File: config.mk
export PLATFORM = ihp-sg13g2
export DESIGN_NAME = product_accumulator
export DESIGN_NICKNAME = d
export VERILOG_FILES = /design/src/rtl/product_acc_pkg.sv /design/src/rtl/product_accumulator_sat_add.sv /design/src/rtl/product_accumulator.sv
export SDC_FILE = /design/constraint.sdc
export NUM_CORES = 1
export LEC_CHECK = 0
export BUFFER_PORTS_ARGS = -buffer_cell sg13g2_buf_2
export CORE_MARGIN = 22
export CORE_UTILIZATION = 56
export CTS_CLUSTER_DIAMETER = 150
export DETAILED_ROUTE_END_ITERATION = 7
export GPL_ROUTABILITY_DRIVEN = 0
export PLACE_DENSITY = 0.86
export SLEW_MARGIN = 0
export SYNTH_ARGS = -nofsm -noshare
export SYNTH_HDL_FRONTEND = slang
export SYNTH_SLANG_ARGS = --single-unit
File: constraint.sdc
create_clock -name clk -period 2.3 [get_ports clk]
set_clock_uncertainty 0.15 [all_clocks]
set_input_delay 0.46 -clock clk [delete_from_list [all_inputs] [get_ports clk]]
set_output_delay 0.46 -clock clk [all_outputs]
set_load 0.02 [all_outputs]
File: src/rtl/product_acc_pkg.sv
// Shared widths, state encoding and helpers for the product accumulator MAC back end.
package product_acc_pkg;

  localparam int PROD_W_DEF = 32;
  localparam int ACC_W_DEF  = 40;

  // Clamp limits at the default accumulator width.
  localparam logic [ACC_W_DEF-1:0] ACC_MAX = {1'b0, {(ACC_W_DEF-1){1'b1}}};
  localparam logic [ACC_W_DEF-1:0] ACC_MIN = {1'b1, {(ACC_W_DEF-1){1'b0}}};

  typedef enum logic {ACCUM = 1'b0, FLUSH = 1'b1} state_t;

  function automatic int clog2(input int v);
    int r;
    r = 0;
    while ((1 << r) < v) r++;
    return r;
  endfunction

endpackage

File: src/rtl/product_accumulator_sat_add.sv
// Combinational sign-extend + add with overflow flag and optional clamp.
module sat_add #(
  parameter int IN_W     = 32,
  parameter int OUT_W    = 40,
  parameter bit SATURATE = 1'b1
) (
  input  logic [OUT_W-1:0] a,
  input  logic [IN_W-1:0]  b,
  output logic [OUT_W-1:0] sum,
  output logic             ovf
);

  logic [OUT_W:0] wide;

  assign wide = {a[OUT_W-1], a} + {{(OUT_W+1-IN_W){b[IN_W-1]}}, b};
  assign ovf  = wide[OUT_W] ^ wide[OUT_W-1];

  always_comb begin
    sum = wide[OUT_W-1:0];
    if (SATURATE && ovf)
      sum = wide[OUT_W] ? {1'b1, {(OUT_W-1){1'b0}}} : {1'b0, {(OUT_W-1){1'b1}}};
  end

endmodule

File: src/rtl/product_accumulator.sv
// Sums a stream of signed products into blocks and emits one registered
// dot-product result per block (BLOCK_LEN products or earlier on prod_last).
module product_accumulator
  import product_acc_pkg::*;
#(
  parameter int PROD_W    = PROD_W_DEF,
  parameter int ACC_W     = ACC_W_DEF,
  parameter int BLOCK_LEN = 16,
  parameter bit SATURATE  = 1'b1,
  localparam int CNT_W    = clog2(BLOCK_LEN + 1)
) (
  input  logic              clk,
  input  logic              rst_n,
  input  logic              prod_valid,
  output logic              prod_ready,
  input  logic [PROD_W-1:0] prod_data,
  input  logic              prod_last,
  input  logic              clear,
  output logic              acc_valid,
  input  logic              acc_ready,
  output logic [ACC_W-1:0]  acc_data,
  output logic [CNT_W-1:0]  acc_count,
  output logic              acc_sat
);

  state_t             state, state_nxt;
  logic [ACC_W-1:0]   acc, acc_base, sum;
  logic [CNT_W-1:0]   cnt, cnt_base, cnt_inc;
  logic               sat_sticky, sat_base, ovf;
  logic               xfer_in, xfer_out, done;

  // FLUSH means a result sits in the output register awaiting acc_ready.
  assign acc_valid  = (state == FLUSH);
  assign prod_ready = ~acc_valid | acc_ready;
  assign xfer_in    = prod_valid & prod_ready;
  assign xfer_out   = acc_valid & acc_ready;

  // clear folds into the base so a same-cycle product opens the new block.
  assign acc_base = clear ? '0 : acc;
  assign cnt_base = clear ? '0 : cnt;
  assign sat_base = clear ? 1'b0 : sat_sticky;
  assign cnt_inc  = cnt_base + 1'b1;
  assign done     = xfer_in & (prod_last | (cnt_inc == CNT_W'(BLOCK_LEN)));

  sat_add #(.IN_W(PROD_W), .OUT_W(ACC_W), .SATURATE(SATURATE)) u_add (
    .a   (acc_base),
    .b   (prod_data),
    .sum (sum),
    .ovf (ovf)
  );

  always_comb begin
    state_nxt = state;
    if (done)          state_nxt = FLUSH;
    else if (xfer_out) state_nxt = ACCUM;
  end

  always_ff @(posedge clk or negedge rst_n) begin
    if (!rst_n) state <= ACCUM;
    else        state <= state_nxt;
  end

  always_ff @(posedge clk or negedge rst_n) begin
    if (!rst_n) begin
      acc        <= '0;
      cnt        <= '0;
      sat_sticky <= 1'b0;
      acc_data   <= '0;
      acc_count  <= '0;
      acc_sat    <= 1'b0;
    end else if (done) begin
      acc        <= '0;
      cnt        <= '0;
      sat_sticky <= 1'b0;
      acc_data   <= sum;
      acc_count  <= cnt_inc;
      acc_sat    <= sat_base | ovf;
    end else if (xfer_in) begin
      acc        <= sum;
      cnt        <= cnt_inc;
      sat_sticky <= sat_base | ovf;
    end else if (clear) begin
      acc        <= '0;
      cnt        <= '0;
      sat_sticky <= 1'b0;
    end
  end

endmodule
Yosys cells after proc, flatten, opt, wreduce, memory -nomap -nowiden
Cells that the tools add are included.
- register bits: 93
- output and inout bits: 48
- logic and storage cells: 32
- $add $sub $neg: 2
- eq/ne operators: 1
- multiplexer cells: 13
- bitwise gates (word level): 8
- reduce and logical (&&, ||, !) cells: 1
- operator list (operator ; count):
    2-to-1 mux 40 bit ; 5
    adder 40 x 32 -> 41 bit ; 1
    2-to-1 mux 5 bit ; 3
    adder 5 x 1 -> 5 bit, second input constant ; 1
    == test 5 bit, second input constant ; 1
    2-to-1 mux 1 bit ; 5
    bitwise AND 1 bit ; 3
    OR 1 bit ; 3
    nonzero test 2 bit ; 1
    inverter 1 bit ; 1
    bitwise XOR 1 bit ; 1

Longest topological paths before layout
Gate-level depths: netlist (run 1).
- depth in word-level cells: 6
- gate-level depth with buffers: 16
- gate-level depth less buffers: 11

Modules after synthesis
Synthesis (run 1) repeated with hierarchy kept, for this count alone.
- cell total of the unflattened synthesis: 817
- area, all modules: 12568.0 µm²
- by module, submodules not included (module ; instances ; cells each ; area each (µm²) ; sequential area each (µm²)):
    product_accumulator ; 1 ; 333 ; 7613.2 ; 4556.0
    sat_add ; 1 ; 484 ; 4954.8 ; 0.0

Least setup slack after synthesis (run 1)
OpenSTA, ideal clock, no wires.
- kind: input to register
- start: input port clear
- end: register acc_data[33]
- setup time: 0.138 ns
- arrival time: 2.146 ns
- data required time: 2.012 ns
- setup slack: -0.134 ns
- stages on the path: 14
- path through: buf_8 > buf_8 > a221oi_1 > nand2_2 > a21o_1 > a221oi_1 > nand4_1 > buf_8 > a221oi_1 > buf_2 > a21o_1 > nand3_1 > nand2b_1 > a221oi_1
- cells in the longest elaborated chain, start to end: 5
- elaborated cells on any way between the ends: 10
- classes of those cells: add/sub: 2; eq/ne: 1; mux: 4; bitwise: 3
- RTL lines (what ; RTL line ; RTL):
    from (decl) ; product_accumulator.sv:18 ; input logic clear,
    parallel branches: the longest is 5 deep, another holds adder 40 x 32 -> 41 bit ; -- ;
    to (signal assigned) ; product_accumulator.sv:75 ; acc_data <= sum;
    to (decl) ; product_accumulator.sv:21 ; output logic [ACC_W-1:0] acc_data,
Several ways; the timed one is not identified.
A chain may end at the register's enable or synchronous reset.

Worst setup path in the final report (run 1)
- start: input port prod_data[0]
- end: register acc_data[22]
- cells in the longest elaborated chain, start to end: 3
- elaborated cells on any way between the ends: 4
- classes of those cells: add/sub: 1; mux: 2; bitwise: 1
- RTL lines (what ; RTL line ; RTL):
    from (decl) ; product_accumulator.sv:16 ; input logic [PROD_W-1:0] prod_data,
    adder 40 x 32 -> 41 bit (*) ; product_accumulator_sat_add.sv:15 ; assign wide = {a[OUT_W-1], a} + {{(OUT_W+1-IN_W){b[IN_W-1]}}, b};
    2-to-1 mux 40 bit / bitwise XOR 1 bit (equally long branches) ; product_accumulator_sat_add.sv:21, product_accumulator_sat_add.sv:16 ;
    2-to-1 mux 40 bit (*) ; product_accumulator_sat_add.sv:20 ; if (SATURATE && ovf)
Mark *: on every way between the ends. The rest lies on a longest branch, timed or not.

==> results.md, run 1 <==
- Largest net degree at the start of global routing: 17
- Wl on Metal2: 19,900 µm
- Detail Route Antenna Nets: 0
- Result of the run: finished, violations left
- All-Layer GR Usage: 0.128
- Syn Inst Count: 1,157
- CTS sink cnt: 93
- CP Class: in2reg
- Final setup vio count: 80
- Final WL: 44,900 µm
- TritonCTS Buffers: 17
- Total core area: 25,800 µm²
- CTS tree: done
- Peak Freq: 388 MHz
- First-pass GRT wire length: 63,800 µm
- Slowest stage delay, CP: 0.19 ns
- CTS Buffer Depth: 2
- WL Metal3: 17,500 µm
- WP buf/inv: 7
- Num ports: 86
- CP Cell Sequence: buf_8 -> buf_8 -> a21o_1 -> nand3_1 -> nand4_1 -> a221oi_1 -> buf_2 -> buf_1 -> buf_8 -> nor3_1 -> o21ai_1 -> buf_1 -> a21oi_2 -> or2_1 -> a221oi_1 -> buf_2 -> or2_1 -> nand3_1
- Yosys warning count: 1
- Final Hold Viols: 0
- Synth top area share: 0.307
- Initial antenna violation count: 0
- Worst-margin pin slew: 0.481 ns
- Sequential share of the synthesized area: 0.307
- Ratio of cells with drive above 1 in the final layout: 0.173
- Placement Cell Area: 17,500 µm²
- Pwr Total: 5540 µW
- Setup WS post-layout: -0.276 ns
- Unrepaired setup endpoints after global routing: true
- Yosys cell types: 38
- Fill count: 1,063
- Hpwl dp: 30,400 µm
- Initial Util: 0.576
- Worst endpoint required time: 2.30 ns
- Crit end category: register
- Slew Limit Fails: 0
- Place WS: -0.552 ns
- Die Footprint: 42,700 µm²
- Worst vdd ir: 10.9 mV
- Vias in the first global route: 9,611
- DRC Markers: 0
- Vias: 10,900
- Tmin final: 2.58 ns
- Synth Flop Type: dfrbpq_1
- WL per Instance: 28.8 µm
- Synth area leaders: dfrbpq_1, o21ai_1, nand2_1
- Root Buffer: buf_8
- Flops & latches, synth: 93
- Synthesis-to-layout area growth: 29.5%
- Die Wd: 207 µm
- Crit path DAT: 2.58 ns
- Tcrit/Tclk final: 1.12
- Initial drt markers: 1,095
- Number of max-cap violations: 0
- Worst path slowest cell: a221oi_1
- Vias/cell: 6.96
- Max-fanout violation count: 1
- Most area-hungry cell type in the Yosys netlist: dfrbpq_1
- Clock latency on the worst-skew pair: 0.31 ns
- Failing checks: max-fanout violations, negative setup slack
- Iteration count of the initial detailed-routing pass: 7
- Worst-path clk slew: 0.03 ns
- Post-Syn Nets: 1,195
- Die span in y: 207 µm
- # rows: 42
- Crit Path Max Fanout: 5
- Most frequent CP cell: buf_8
- Element type at the critical path start: primary input
- Total negative slack: -8.92 ns
- Antenna cells: 0
- Synthesized area: 14,800 µm²
- I/O Buffers: 85
- Power density over cell area: 288 nW/µm²
- LEAKAGE: 0.577 µW
- Syn avg cell area: 12.8 µm²
- Final Instance Area: 19,200 µm²
- WL Metal4: 7260 µm
- Largest delay share family, worst path: compound AO/OA/AOI/OAI gates
- Worst hold margin: 0.130 ns
- Layout net count: 1,598
- N_taps: 0
- Hold WC Path Type: reg2reg
- CTS H-Tree Depth: 4
- Normalized max-slew margin: 0.808
- Overflow after GRT: 0
-- sequential cells by signal, summed over array words and instances (netlist names) --
register / cells
acc_data: 40
acc_valid: 1
acc_sat: 1
acc_count: 5
cnt: 5
acc: 40
sat_sticky: 1
-- logic make-up (layout without fill, tap and decap cells) --
kind of cell,Yosys count,count (layout),synth area share
xor+xnor,63,63,0.0617
simple gates,499,499,0.293
mux,10,10,0.0122
buf+inv,153,557,0.0888
compound gates,339,339,0.237
flops,93,93,0.307
-- synthesized netlist by cell type, types with 31 or more instances --
library cell,instances
xnor2_1,42
dfrbpq_1,93
buf_1,87
nand2_1,156
o21ai_1,150
nor2_1,77
nand3_1,33
and2_1,46
a22oi_1,31
a21oi_1,76
nor2b_1,42
a21o_1,37
inv_1,31
-- worst paths after layout --
check                        startpoint      endpoint  slack (ns)  cells past startpoint
setup / recovery           prod_data[0]  acc_data[22]       -0.28                     18
hold / removal              acc_data[2]   acc_data[2]        0.13                      2
setup reg to reg                 acc[0]  acc_data[22]       -0.26                     17
hold reg to reg             acc_data[2]   acc_data[2]        0.13                      2
max in group asynchronous         rst_n  acc_data[15]        1.16                      3
min in group asynchronous         rst_n        cnt[3]        0.26                      1
-- report_power, final --
part           internal (µW)  switching [µW]  total [µW]
logic                    571             790        1360
registers               2470             117        2590
clock network           1050             538        1590
total                   4090            1450        5540
-- layout make-up --
cell class | count | area, µm² | share of cell area
Sequential cell | 93 | 4570 | 0.238
Timing Repair Buffer | 504 | 4530 | 0.236
Inverter | 33 | 183 | 0.00955
Clock buffer | 17 | 749 | 0.0390
Clock inverter | 3 | 16.3 | 0.000851
Multi-Input combinational cell | 911 | 9150 | 0.477
-- layout by cell type, fill, tap and decap left out, types with 26 or more instances in the layout --
cell type,netlist,layout
a21o_1,37,37
a21oi_1,76,61
a21oi_2,19,34
a221oi_1,26,26
a22oi_1,31,31
and2_1,46,45
buf_1,87,325
buf_2,14,141
dfrbpq_1,93,88
inv_1,31,34
nand2_1,156,149
nand3_1,33,33
nor2_1,77,72
nor2b_1,42,39
o21ai_1,150,150
xnor2_1,42,42
-- through the flow --
stage                     instances   util
final                          1561  0.745
after global routing           1561  0.745
after CTS                      1537  0.729
after detailed placement       1487  0.679
after global placement         1487  0.679
after floorplan                1157      -
-- routing by layer --
layer,vias up,GRT usage,share of wire
Metal4,37,0.0138,0.16
Metal3,1104,0.186,0.39
Metal1,4854,-,-
Metal5,-,0,0.0063
Metal2,4868,0.329,0.44
-- worst min-delay path, stage by stage (launching register included) --
cell and delay, ns:
dfrbpq_1 0.18, nand2_1 0.03, o21ai_1 0.04
-- what timing repair did --
item | in CTS | in global routing
setup buffers | 32 | 29
pin swaps | 39 | 60
hold buffers | 0 | 0
endpoints found under the setup margin | 82 | 82
gates resized for setup | 45 | 37
Power figures use the tool's default switching activity.
==> inputs of run 2 (changes only) <==
- BUFFER_PORTS_ARGS: -buffer_cell sg13g2_buf_2 -> -buffer_cell sg13g2_buf_4
- CORE_ASPECT_RATIO: not set -> 0.8
==> run 2 against run 1 <==
The run still ends with max-fanout violations, negative setup slack unresolved. Fmax rose by 1.6%. Register-to-register slack gained 0.05 ns. Non-clock buffer count down 29. Clock-buffer cell count stayed put. Critical path type unchanged. Highest routed layer unchanged.
==> results.md, run 2 (synthesis gave the netlist of run 1 again) <==
- Most frequent CP cell: buf_1
- Worst hold margin: 0.135 ns (+0.00421 ns)
- Number of max-cap violations: 0 (unchanged)
- TritonCTS Buffers: 17 (unchanged)
- Hold WC Path Type: reg2reg
- Top Usage Layer GRT: Metal2
- Setup WS post-layout: -0.236 ns (+0.0396 ns)
- CTS tree: done
- Routing usage on Metal2: 0.290 (-0.0396)
- FF/Latch Area: 4570 µm² (unchanged)
- Place WS: -0.404 ns (+0.148 ns)
- Worst-margin pin slew: 0.349 ns (-0.133 ns)
- Root Buffer: buf_8
- Worst path slowest cell: o21ai_1
- Element type at the critical path start: primary input
- Hpwl dp: 30,900 µm (+1.5%)
- Ratio of cells with drive above 1 in the final layout: 0.168 (-0.00456)
- Worst-path clk slew: 0.03 ns (about the same)
- CTS Buffer Depth: 2 (unchanged)
- Final Instance Area: 19,300 µm² (+0.60%)
- Result of the run: finished, violations left
- Overflow after GRT: 0 (unchanged)
- CP Cell Sequence: buf_4 -> a22oi_1 -> buf_1 -> or2_1 -> nor3_2 -> a221oi_1 -> buf_2 -> buf_2 -> or3_1 -> buf_1 -> buf_1 -> a22oi_1 -> buf_1 -> buf_1 -> xnor2_1 -> o21ai_1 -> a22oi_1 -> inv_1
- Crit end category: register
- Worst Reg-to-Reg Cells: 17 (unchanged)
- Vias: 10,300 (-5.2%)
- Final setup vio count: 82 (+2.5%)
- Crit Path Max Fanout: 3 (-2)
- CTS H-Tree Depth: 4 (unchanged)
- Metal4 GRT Util: 0.0108 (-0.00293)
- Dpl cells: 1,466 (-1.4%)
- Stages on worst setup path: 18 (unchanged)
- First-pass GRT wire length: 61,800 µm (-3.2%)
- # rows: 38 (-9.5%)
- Tmin final: 2.54 ns (-0.0396 ns)
- Tcrit/Tclk final: 1.10 (-0.0172)
- Clock latency on the worst-skew pair: 0.30 ns (about the same)
- Final WL: 42,800 µm (-4.7%)
- Die Wd: 226 µm (+9.3%)
- Die span in y: 190 µm (-8.3%)
- Placement Cell Area: 17,900 µm² (+2.1%)
- Initial antenna violation count: 0 (unchanged)
- Vias in the first global route: 9,467 (-1.5%)
- Total core area: 26,100 µm² (+1.2%)
- Fin util: 0.741 (-0.00433)
- Peak Freq: 394 MHz (+1.6%)
- Normalized max-slew margin: 0.861 (+0.0529)
- CTS sink cnt: 93 (unchanged)
- Hold path depth: 2 (unchanged)
- Cts hold-fix bufs: 0 (unchanged)
- Largest delay share family, worst path: buffers and inverters
- CP Class: in2reg
- Slowest stage delay, CP: 0.21 ns (+0.02 ns)
- Iteration count of the initial detailed-routing pass: 5 (-2)
- I/O Buffers: 85 (unchanged)
- Worst endpoint required time: 2.33 ns (+0.03 ns)
- DRC Markers: 0 (unchanged)
- Most common cell after layout, fill and taps aside: buf_1
- Most frequent cells in the layout: buf_1, nand2_1, o21ai_1
- Failing checks: max-fanout violations, negative setup slack
- Initial Util: 0.569 (-0.00673)
- N_taps: 0 (unchanged)
- WL per Instance: 28.0 µm (-2.9%)
- Detail Route Antenna Nets: 0 (unchanged)
- Power density over cell area: 290 nW/µm² (+0.52%)
- LEAKAGE: 0.582 µW (+0.92%)
- Layout net count: 1,569 (-1.8%)
- Worst vdd ir: 5.45 mV (-50%)
- Antenna cells: 0 (unchanged)
- Initial drt markers: 994 (-9.2%)
- Vias/cell: 6.73 (-3.4%)
- Biggest regs: acc x40, acc_data x40
- Slew Limit Fails: 0 (unchanged)
- Num ports: 86 (unchanged)
- Synthesis-to-layout area growth: 30.2%
- Setup crit start: prod_data[4]
- Cell Count, Final, Fillers Out: 1,532 (-1.9%)
- Crit path DAT: 2.57 ns (about the same)
- Critical hold path startpoint: acc_data[24]
- Area of the multi-input gates: 9100 µm² (-0.61%)
- Fill count: 1,144 (+7.6%)
- Largest net degree at the start of global routing: 17 (unchanged)
- Unrepaired setup endpoints after global routing: true
- All-Layer GR Usage: 0.122 (-0.00553)
- Die Footprint: 42,800 µm² (+0.21%)
- Max-fanout violation count: 1 (unchanged)
- Final Hold Viols: 0 (unchanged)
- Grt Metal3 use: 0.199 (+0.0136)
- WP buf/inv: 9 (+2)
- R2R Path Start: acc[4]
[run 2: stage by stage]
| stage | setup TNS (ns) | power, µW |
|---|---|---|
| after floorplan | -0.190 | 3340 |
| after global placement | -16.20 | 3880 |
| after detailed placement | -23.55 | 3930 |
| after CTS | -0.0199 | 5520 |
| after global routing | -12.02 | 5780 |
| final | -6.83 | 5600 |
[run 2: repair_timing]
action | in CTS | in global routing
setup endpoints to repair | 25 | 82
pin swaps | 17 | 66
gates resized for setup | 10 | 51
setup buffers | 11 | 37
hold endpoints to repair | 0 | 0
[run 2: area by class of cell]
| class | instances | area share |
|---|---|---|
| clock buffer | 17 | 0.0388 |
| clock inverter | 3 | 0.000846 |
| inverter | 33 | 0.00949 |
| multi-input combinational | 911 | 0.471 |
| sequential | 93 | 0.236 |
| timing repair buffer | 475 | 0.243 |
[run 2: where the power goes]
part / total (µW) / switching (µW) / internal [µW]
sequential: 2600 / 130 / 2470
clock: 1580 / 538 / 1050
combinational: 1410 / 775 / 635
total: 5600 / 1440 / 4150
[run 2: worst min-delay path: stages (launching register included)]
cell and delay [ns]:
dfrbpq_1 0.18, nand2_1 0.04, o21ai_1 0.04
[run 2: worst paths after layout]
kind	end	slack (ns)
worst max-delay path	acc[14]	-0.24
worst min-delay path	acc_data[24]	0.13
worst max register to register	acc[14]	-0.21
worst min register to register	acc_data[24]	0.13
max in group asynchronous	acc[7]	1.23
min in group asynchronous	acc_data[32]	0.22
[run 2: routing by layer]
layer,vias to the layer above,routed length (µm)
Metal1,4784,-
Metal2,4660,18900
Metal3,816,18800
Metal4,43,4980
Metal5,-,216
==> inputs of run 3 (changes only) <==
- SKIP_CTS_REPAIR_TIMING: not set -> 1
==> run 3 against run 2 <==
The flow still finishes with violations (max-fanout violations, negative setup slack). Non-clock buffer count is 6 lower. Utilization is 0.33 points higher. Global-route usage fell by 0.16 points. Critical path depth decreased by 3. First-iteration DRC count down 11%. Clock-buffer cell count is the same. Flip-flop and latch count unchanged. Die area unchanged. Worst hold slack is essentially flat. Combinational power about the same. Via count grew 0.39%. Register-to-register slack improved by 0.02 ns.
==> results.md, run 3 (synthesis gave the netlist of run 1 again) <==
- Power density over cell area: 289 nW/µm² (-0.24%)
- Initial Util: 0.569 (unchanged)
- Final setup vio count: 77 (-6.1%)
- Num ports: 86 (unchanged)
- Hpwl dp: 30,900 µm (unchanged)
- Worst-path clk slew: 0.03 ns (about the same)
- Worst-margin pin slew: 0.354 ns (+0.00504 ns)
- Clock latency on the worst-skew pair: 0.31 ns (about the same)
- Most common cell after layout, fill and taps aside: buf_1
- Total negative slack: -6.13 ns (+0.697 ns)
- CP Cell Sequence: buf_1 -> nor2b_2 -> xnor2_1 -> nor3_2 -> a221oi_1 -> buf_2 -> buf_2 -> or3_1 -> a21oi_2 -> a221oi_1 -> buf_2 -> nor2_2 -> o21ai_1 -> a221oi_1 -> a21o_1
- Die span in y: 190 µm (unchanged)
- Die Wd: 226 µm (unchanged)
- Ratio of cells with drive above 1 in the final layout: 0.180 (+0.0111)
- Final Hold Viols: 0 (unchanged)
- All-Layer GR Usage: 0.121 (-0.00165)
- Tcrit/Tclk final: 1.08 (-0.0182)
- TritonCTS Buffers: 17 (unchanged)
- Crit path DAT: 2.52 ns (-0.05 ns)
- Vias in the first global route: 9,392 (-0.79%)
- Worst vdd ir: 6.23 mV (+14%)
- Largest net degree at the start of global routing: 17 (unchanged)
- CP Class: reg2reg
- CTS tree: done
- Vias: 10,300 (+0.39%)
- Worst hold margin: 0.135 ns (+0.000177 ns)
- Peak Freq: 401 MHz (+1.7%)
- CTS Buffer Depth: 2 (unchanged)
- Iteration count of the initial detailed-routing pass: 6 (+1)
- Root Buffer: buf_8
- LEAKAGE: 0.584 µW (+0.24%)
- Crit Path Max Fanout: 4 (+1)
- Tmin final: 2.49 ns (-0.0418 ns)
- Slew Limit Fails: 0 (unchanged)
- Worst endpoint required time: 2.33 ns (about the same)
- Placement Cell Area: 17,900 µm² (unchanged)
- Final Instance Area: 19,400 µm² (+0.44%)
- CTS H-Tree Depth: 4 (unchanged)
- Die Footprint: 42,800 µm² (unchanged)
- Biggest regs: acc x40, acc_data x40
- Number of max-cap violations: 0 (unchanged)
- Initial antenna violation count: 0 (unchanged)
- Slowest stage delay, CP: 0.20 ns (about the same)
- Max-fanout violation count: 1 (unchanged)
- WL per Instance: 28.2 µm (+1.0%)
- N_taps: 0 (unchanged)
- Total core area: 26,100 µm² (unchanged)
- Setup WS post-layout: -0.194 ns (+0.0418 ns)
- Final WL: 43,100 µm (+0.61%)
- Failing checks: max-fanout violations, negative setup slack
- # rows: 38 (unchanged)
- Hold WC Path Type: reg2reg
- CTS sink cnt: 93 (unchanged)
- Overflow after GRT: 0 (unchanged)
- Unrepaired setup endpoints after global routing: true
- Layout net count: 1,563 (-0.38%)
- Detail Route Antenna Nets: 0 (unchanged)
- Synthesis-to-layout area growth: 30.8%
- I/O Buffers: 85 (unchanged)
- Antenna cells: 0 (unchanged)
- Fin util: 0.744 (+0.00327)
- Vias/cell: 6.78 (+0.78%)
- DRC Markers: 0 (unchanged)
- Most frequent cells in the layout: buf_1, nand2_1, o21ai_1
- Worst path slowest cell: dfrbpq_2
- First-pass GRT wire length: 61,000 µm (-1.3%)
- Crit end category: register
- Element type at the critical path start: register
- Result of the run: finished, violations left
- Normalized max-slew margin: 0.859 (-0.00201)
- Initial drt markers: 889 (-11%)
run 3: stage by stage:
step | instances | worst slack [ns] | power (µW)
6_report | 1526 | -0.194 | 5610
5_1_grt | 1526 | -0.301 | 5800
4_1_cts | 1486 | -0.127 | 5510
3_5_place_dp | 1466 | -0.404 | 3930
3_3_place_gp | 1466 | -0.282 | 3880
2_1_floorplan | 1157 | -0.0596 | 3340
run 3: area by class of cell:
class	count	area [µm²]
Clock buffer	17	749
Timing Repair Buffer	469	4740
Inverter	33	183
Sequential cell	93	4570
Multi-Input combinational cell	911	9140
Fill cell	1107	6670
Clock inverter	3	16.3
run 3: path summary, 6_finish.rpt:
kind                              start           end  slack, ns  cells after the start
max in group asynchronous         rst_n    sat_sticky       1.18                      3
min                        acc_data[24]  acc_data[24]       0.13                      2
max                              acc[3]  acc_data[36]      -0.19                     15
max reg2reg                      acc[3]  acc_data[36]      -0.19                     15
min reg2reg                acc_data[24]  acc_data[24]       0.13                      2
min in group asynchronous         rst_n  acc_data[32]       0.22                      1
run 3: power breakdown:
part           switching (µW)  total, µW  internal [µW]
clock network             538       1580           1050
logic                     781       1420            642
registers                 128       2600           2480
run 3: routing by layer:
metal   vias to the layer above  wire length, µm  global-route usage
Metal5                        -              176                   0
Metal4                       37             4800              0.0102
Metal3                      813            18800               0.199
Metal2                     4705            19300               0.283
Metal1                     4788                -                   -
run 3: worst max-delay path: cells and delay by family (launching register included):
kind	cells	cell delay (ns)
flip-flops	1	0.20
XOR/XNOR	1	0.11
buffers and inverters	4	0.50
AO/OA/AOI/OAI	6	0.83
AND/OR/NAND/NOR	4	0.58
